<file path="src/rtl/signed_mac_accumulator_if.sv">
// Operand and result handshake bundle for signed_mac_accumulator.
// master drives operands and out_ready; slave is the accumulator.
interface signed_mac_accumulator_if #(
    parameter int unsigned ACC_W = 16
);
    logic                    in_valid;
    logic                    in_ready;
    logic signed [3:0]       A;
    logic signed [3:0]       B;
    logic                    out_valid;
    logic                    out_ready;
    logic signed [ACC_W-1:0] ACC;
    logic                    ovf;

    modport master (
        output in_valid, A, B, out_ready,
        input  in_ready, out_valid, ACC, ovf
    );

    modport slave (
        input  in_valid, A, B, out_ready,
        output in_ready, out_valid, ACC, ovf
    );
endinterface

</file>
<file path="src/rtl/signed_mac_accumulator.sv">
// Signed 4x4 multiply-accumulate over N_TERMS operand pairs, result via valid/ready.
// Define MAC_SATURATE_EN to clamp on overflow; otherwise the accumulator wraps.
module four_bit_signed_multiplier (
    input  logic signed [3:0] a,
    input  logic signed [3:0] b,
    output logic signed [7:0] p
);
    logic signed [7:0] a_ext;
    logic signed [7:0] b_ext;

    assign a_ext = {{4{a[3]}}, a};
    assign b_ext = {{4{b[3]}}, b};
    assign p     = a_ext * b_ext;
endmodule

module signed_mac_accumulator #(
    parameter int unsigned ACC_W   = 16,
    parameter int unsigned N_TERMS = 4
) (
    input logic                     clk,
    input logic                     rst,
    signed_mac_accumulator_if.slave bus
);
    localparam int unsigned      CNT_W    = $clog2(N_TERMS + 1);
    localparam logic [CNT_W-1:0] LAST_CNT = CNT_W'(N_TERMS - 1);

    typedef enum logic {StAccum, StDone} state_e;

    state_e                  state_q;
    logic [CNT_W-1:0]        count_q;
    logic signed [ACC_W-1:0] acc_q;
    logic                    ovf_q;
    logic                    in_ready_q;
    logic                    out_valid_q;

    logic signed [7:0]       prod;
    logic signed [ACC_W:0]   prod_ext;
    logic signed [ACC_W:0]   acc_ext;
    logic signed [ACC_W:0]   sum_ext;
    logic                    sum_ovf;
    logic signed [ACC_W-1:0] acc_next;
    logic                    accept;

    four_bit_signed_multiplier u_mult (
        .a (bus.A),
        .b (bus.B),
        .p (prod)
    );

    // One guard bit: the top two bits of the sum disagree exactly on signed overflow.
    assign prod_ext = {{(ACC_W - 7){prod[7]}}, prod};
    assign acc_ext  = {acc_q[ACC_W-1], acc_q};
    assign sum_ext  = acc_ext + prod_ext;
    assign sum_ovf  = sum_ext[ACC_W] ^ sum_ext[ACC_W-1];
    assign accept   = bus.in_valid && in_ready_q;

`ifdef MAC_SATURATE_EN
    localparam logic signed [ACC_W-1:0] ACC_MAX = {1'b0, {(ACC_W - 1){1'b1}}};
    localparam logic signed [ACC_W-1:0] ACC_MIN = {1'b1, {(ACC_W - 1){1'b0}}};

    always_comb begin
        acc_next = sum_ext[ACC_W-1:0];
        if (sum_ovf) begin
            acc_next = sum_ext[ACC_W] ? ACC_MIN : ACC_MAX;
        end
    end
`else
    always_comb begin
        acc_next = sum_ext[ACC_W-1:0];
    end
`endif

    always_ff @(posedge clk or posedge rst) begin
        if (rst) begin
            state_q     <= StAccum;
            count_q     <= '0;
            acc_q       <= '0;
            ovf_q       <= 1'b0;
            in_ready_q  <= 1'b1;
            out_valid_q <= 1'b0;
        end else begin
            unique case (state_q)
                StAccum: begin
                    if (accept) begin
                        // First term loads directly, so no clear cycle between batches.
                        if (count_q == '0) begin
                            acc_q <= prod_ext[ACC_W-1:0];
                            ovf_q <= 1'b0;
                        end else begin
                            acc_q <= acc_next;
                            ovf_q <= ovf_q | sum_ovf;
                        end
                        if (count_q == LAST_CNT) begin
                            count_q     <= '0;
                            state_q     <= StDone;
                            in_ready_q  <= 1'b0;
                            out_valid_q <= 1'b1;
                        end else begin
                            count_q <= count_q + CNT_W'(1);
                        end
                    end
                end
                StDone: begin
                    if (bus.out_ready) begin
                        state_q     <= StAccum;
                        in_ready_q  <= 1'b1;
                        out_valid_q <= 1'b0;
                    end
                end
            endcase
        end
    end

    assign bus.in_ready  = in_ready_q;
    assign bus.out_valid = out_valid_q;
    assign bus.ACC       = acc_q;
    assign bus.ovf       = ovf_q;
endmodule

</file>
<file path="src/flat_wrapper.sv">
// flat-port wrapper written by rule: the top's interface ports become plain ports
module signed_mac_accumulator_flat 
#(
    parameter int unsigned ACC_W   = 16,
    parameter int unsigned N_TERMS = 4
)
  (clk, rst, bus_in_valid, bus_A, bus_B, bus_out_ready, bus_in_ready, bus_out_valid, bus_ACC, bus_ovf);
  signed_mac_accumulator_if #(.ACC_W(ACC_W)) bus_i ();
  input logic clk;
  input logic rst;
  input wire logic [$bits(bus_i.in_valid)-1:0] bus_in_valid;
  input wire logic [$bits(bus_i.A)-1:0] bus_A;
  input wire logic [$bits(bus_i.B)-1:0] bus_B;
  input wire logic [$bits(bus_i.out_ready)-1:0] bus_out_ready;
  output wire logic [$bits(bus_i.in_ready)-1:0] bus_in_ready;
  output wire logic [$bits(bus_i.out_valid)-1:0] bus_out_valid;
  output wire logic [$bits(bus_i.ACC)-1:0] bus_ACC;
  output wire logic [$bits(bus_i.ovf)-1:0] bus_ovf;
  assign bus_i.in_valid = bus_in_valid;
  assign bus_i.A = bus_A;
  assign bus_i.B = bus_B;
  assign bus_i.out_ready = bus_out_ready;
  assign bus_in_ready = bus_i.in_ready;
  assign bus_out_valid = bus_i.out_valid;
  assign bus_ACC = bus_i.ACC;
  assign bus_ovf = bus_i.ovf;
  signed_mac_accumulator #(.ACC_W(ACC_W), .N_TERMS(N_TERMS)) u_core (.clk(clk), .rst(rst), .bus(bus_i));
endmodule
</file>
<file path="config.mk">
export PLATFORM = ihp-sg13g2
export DESIGN_NAME = signed_mac_accumulator_flat
export DESIGN_NICKNAME = d
export VERILOG_FILES = /design/src/rtl/signed_mac_accumulator_if.sv /design/src/rtl/signed_mac_accumulator.sv /design/src/flat_wrapper.sv
export SDC_FILE = /design/constraint.sdc
export NUM_CORES = 1
export LEC_CHECK = 0
export BUFFER_PORTS_ARGS = -buffer_cell sg13g2_buf_2
export CAP_MARGIN = 20
export CORE_ASPECT_RATIO = 0.75
export CORE_MARGIN = 18
export CORE_UTILIZATION = 35
export DETAILED_ROUTE_END_ITERATION = 16
export PLACE_DENSITY = 0.6
export SETUP_SLACK_MARGIN = 0.15
export SYNTH_ARGS = -nofsm -noshare
export SYNTH_HDL_FRONTEND = slang
export SYNTH_SLANG_ARGS = --single-unit
</file>
<file path="constraint.sdc">
create_clock -name clk -period 4.2 [get_ports clk]
set_input_delay 0.63 -clock clk [delete_from_list [all_inputs] [get_ports clk]]
set_output_delay 0.63 -clock clk [all_outputs]
set_load 0.005 [all_outputs]
</file>
Yosys cells after proc, flatten, opt, wreduce, memory -nomap -nowiden
Index checks and enable logic that the tools add are counted.
{ "totals": {"ff_bits": 23, "inputBits": 12, "output_inout_bits": 19, "elab_cells": 35} }
{ "classes": {"add_sub_neg": 2, "mul": 1, "eq_ne": 4, "muxes": 15, "n_bitwise": 3, "reduce_logical": 4} }
{ "ops": {"columns": ["op", "n"], "rows": [
  ["16-bit by 8-bit adder with 17-bit output", 1],
  ["16-bit 2-to-1 mux", 1],
  ["1-bit 2-to-1 mux", 10],
  ["4-bit by 4-bit multiplier with 8-bit output", 1],
  ["1-bit case mux with 2 select lines", 3],
  ["2-bit by 1-bit != test with 1-bit output, second input constant", 2],
  ["3-bit by 1-bit adder with 3-bit output, second input constant", 1],
  ["3-bit by 2-bit equality test with 1-bit output, second input constant", 1],
  ["3-bit logical NOT", 1],
  ["3-bit 2-to-1 mux", 1],
  ["3-bit AND reduction", 1],
  ["2-bit != test, second input constant", 1],
  ["2-bit AND reduction", 1],
  ["1-bit logical AND", 1],
  ["1-bit inverter", 1],
  ["1-bit OR", 1],
  ["1-bit bitwise XOR", 1]
]} }

Logic depth before layout (Yosys ltp)
{ "depth": {"ltp_word": 5, "depth_mapped": 17, "mapped_depth_nobuf": 13} }

Cells and area by module
Synthesis repeated with hierarchy kept, for this count alone.
{ "unflattened": {"hier_cells": 387, "area_unflattened_um2": 4777.1} }
{ "by_module_without_submodules": {"columns": ["mod", "instances", "cells_per_inst", "area_per_inst_um2", "seq_area_each_um2"], "rows": [
  ["signed_mac_accumulator", 1, 274, 3534.3, 1126.7],
  ["four_bit_signed_multiplier", 1, 113, 1242.8, 0.0]
]} }

Worst setup path after synthesis
No wires, ideal clock.
{ "synth_timing": {"path_kind": "in2reg", "startpoint": "in bus_B[1]", "endpoint": "reg u_core.acc_q[9], in the netlist u_core.bus.ACC[9]", "setup_ns": 0.122, "t_arrival_ns": 2.572, "t_required_ns": 4.078, "setup_slack_ns": 1.507, "stages": 17, "n_path_buf": 4, "cell_sequence": "buf_4 -> nand3_1 -> xnor2_1 -> a21o_1 -> buf_1 -> mux2_1 -> a221oi_1 -> and2_1 -> a22oi_1 -> buf_1 -> a21oi_1 -> o21ai_1 -> buf_4 -> nor4_2 -> mux2_1 -> a21oi_1 -> o21ai_1"} }
{ "synth_via": {"elab_chain_len": 3} }
{ "synth_rtl": {"columns": ["item", "line", "source"], "rows": [
  ["from (decl)", "flat_wrapper.sv:13", "input wire logic [$bits(bus_i.B)-1:0] bus_B;"],
  ["4-bit by 4-bit multiplier with 8-bit output (*)", "signed_mac_accumulator.sv:13", "assign p = a_ext * b_ext;"],
  ["16-bit by 8-bit adder with 17-bit output", "signed_mac_accumulator.sv:53", "assign sum_ext = acc_ext + prod_ext;"],
  ["16-bit 2-to-1 mux (*)", "signed_mac_accumulator.sv:86", "if (count_q == '0) begin"],
  ["to (signal assigned)", "signed_mac_accumulator.sv:87", "acc_q <= prod_ext[ACC_W-1:0];"],
  ["to (signal assigned)", "signed_mac_accumulator.sv:90", "acc_q <= acc_next;"],
  ["to (decl)", "signed_mac_accumulator.sv:31", "logic signed [ACC_W-1:0] acc_q;"]
]} }
Mark *: on every way between the ends. The rest lies on a longest branch, timed or not.
A chain may end at the register's enable or synchronous reset.

Final worst setup path
{ "layout_timing": {"startpoint": "in bus_B[1]", "endpoint": "reg u_core.acc_q[14], in the netlist u_core.bus.ACC[14]"} }
Same word-level chain as after synthesis.

==> run metrics <==
status=completed; IO Port Bufs=30; R2R cell count=14; max-fanout violation count=0; Tot Pwr=1.22 mW; Top delay family on crit path=compound AO/OA/AOI/OAI gates; Register Area=1130 sq um; drt pass-1 iters=4; Hold Startpoint=u_core.bus.ovf; Final Cell Area=5150 sq um; initial cell density of the core=36.7%; end of the critical path=u_core.bus.ACC[14]; R2R setup slack=1.60 ns; Synth top area share=22.8%; H-Tree Depth=2; WL final=9850 um; Die H=139 um; clock tree buffer depth=2; post_cts resized=0; WL per Instance=22.7 um; Vias per Instance=6.43; CTS Buf Count=5; Leakage=534 nW; latest clock arrival within the worst-skew pair=0.19 ns; Critical path origin=bus_B[1]; initial DRC count=261; Final #Nets=447; ANT cells=0; Ys Warns=1; Final Hold Fails=0; initial antenna violation count=0; fin. max-slew vios=0; largest net degree at the start of global routing=9; CP required=4.28 ns; critical path arrival=3.46 ns; mapped cell area=4930 sq um; Setup-failing EPs final=0; via count=2791; most common cell after layout, fill and taps aside=o21ai_1; synthesized flop and latch total=23; Area contributors post-synth=dfrbpq_1, o21ai_1, nand2_1; Mean Syn Cell Area=12.3 sq um; CP max FO=8; Post-Syn Instances=401; critical path endpoint category=register; unrepaired setup endpoints after global routing=no; Crit path buffers/inverters=4; quantity of hold-fixing buffers added after cts=0; critical path class=in -> reg; clk_skew=0.00279 ns; multi-input logic area=3330 sq um; clock sinks=23; Fmax=296 MHz; Mapped Nets=413; Final Cycle Share=80.4%; Core Footprint=13400 sq um; Slew @ Worst Pin=0.405 ns; Filler cells=902; Final Critical Period=3.38 ns; tap cell count=0; setup ws final=0.822 ns; hold slack final=0.287 ns; I/O pin count=31; CTS Root Cell=buf_4; Die Area=24000 sq um; Crit Reg-Reg Endpoint=u_core.bus.ACC[7]; crit-path most repeated cell=buf_1; row count=26; crit-path cells=buf_2 -> buf_1 -> buf_1 -> nand2_2 -> xnor2_1 -> o21ai_1 -> and3_1 -> a221oi_1 -> and2_1 -> a22oi_1 -> a21oi_1 -> o21ai_1 -> a21oi_2 -> buf_1 -> nor4_2 -> or4_1 -> and4_1; r2r startpoint=u_core.bus.ACC[1]; Slew HR=83.9%; CP max-delay cell=o21ai_1; Distinct cells, synth=36; dpl ws=0.657 ns; DRC Markers=0; overall routing resource usage=5.58%; HPWL after detailed placement=7890 um; die extent in x=173 um; Setup crit start kind=input pin; MaxCap Viol Count=0; Post-DRT Antenna Nets=0; commonest cells after routing, fill and taps aside=o21ai_1, nand2_1, buf_1; dpl cell area=5070 sq um; power density cells=237 nW/um^2; share of layout cells above drive strength 1=11.3%; Layout area overhead=4.34%; vias in the first global route=2841; total negative slack=0 ns; leading area contributor after synthesis=dfrbpq_1; CTS clk-pin slew, worst paths=0.05 ns; postcts setup bufs=0; TritonCTS clock tree=built; register area share after synthesis=22.8%; delay of the slowest cell on the worst path=0.31 ns; global-route wire length before repair=16400 um; gr ovfl total=0; WP depth=17; maximum vdd drop=3.58 mV; GP Congestion=0.461; Hold WC Path Type=reg -> reg
how the worst min path moves through the flow:
stage	cells past startpoint	slack [ns]	end
floorplan	2	0.27	u_core.bus.ovf
global route	2	0.32	u_core.bus.ovf
finish	2	0.29	u_core.bus.ovf
CTS	2	0.29	u_core.bus.ovf
global placement	2	0.27	u_core.bus.ovf
detailed placement	2	0.28	u_core.bus.ovf
per-layer routing:
layer	GRT usage, %	part of all wire, %	wire length (um)	vias to the layer above
Metal5	0	0	0	-
Metal4	0	1.7	167	0
Metal3	9.44	47	4640	34
Metal2	13.3	51	5050	1267
Metal1	-	-	-	1490
cell families after synthesis:
kind of cell              share of synthesized area (%)
and+or+nand+nor                                    35.3
AOI/OAI and AO/OA                                  21.6
buffers and inverters                              9.75
DFF                                                22.8
xor gates and xnor gates                           5.30
muxes                                              5.15
report_power, final:
part | switching [mW] | total (mW) | internal [mW]
Sequential | 0.0714 | 0.497 | 0.426
Combinational | 0.358 | 0.629 | 0.271
Clock | 0.0496 | 0.0948 | 0.0447
flip-flops by register name, summed over array words and instances, names as in the netlist:
name,cells
u_core.bus.out_valid,1
u_core.count_q,3
u_core.bus.ACC,16
u_core.bus.ovf,1
u_core.state_q,1
u_core.bus.in_ready,1
final cells by class:
class / count / share of cell area (%)
multi-input cells: 322 / 64.6
flip-flops and latches: 23 / 21.9
repair buffers: 61 / 9.66
inverters: 22 / 2.33
clock buffers: 5 / 1.41
clock inverters: 1 / 0.106
synth_stat cells (all sizes together):
| cell | n |
|---|---|
| a21o | 8 |
| a21oi | 31 |
| a221oi | 9 |
| a22oi | 11 |
| and2 | 15 |
| and3 | 4 |
| and4 | 4 |
| buf | 34 |
| dfrbpq | 23 |
| inv | 22 |
| mux2 | 14 |
| nand2 | 44 |
| nand2b | 10 |
| nand3 | 18 |
| nand3b | 2 |
| nand4 | 8 |
| nor2 | 28 |
| nor2b | 5 |
| nor3 | 18 |
| nor4 | 9 |
| o21ai | 46 |
| or2 | 12 |
| or3 | 5 |
| or4 | 3 |
| xnor2 | 11 |
| xor2 | 7 |
metrics by stage:
step                std cells  utilization [%]
floorplan                 401                -
global placement          428             37.7
detailed placement        428             37.7
CTS                       434             38.3
global route              434             38.3
finish                    434             38.3
tightest hold or removal path, stage by stage (launching register included):
cell and delay (ns):
dfrbpq_1 0.18, inv_1 0.03, a22oi_1 0.04
(Power assumes the default switching activity.)
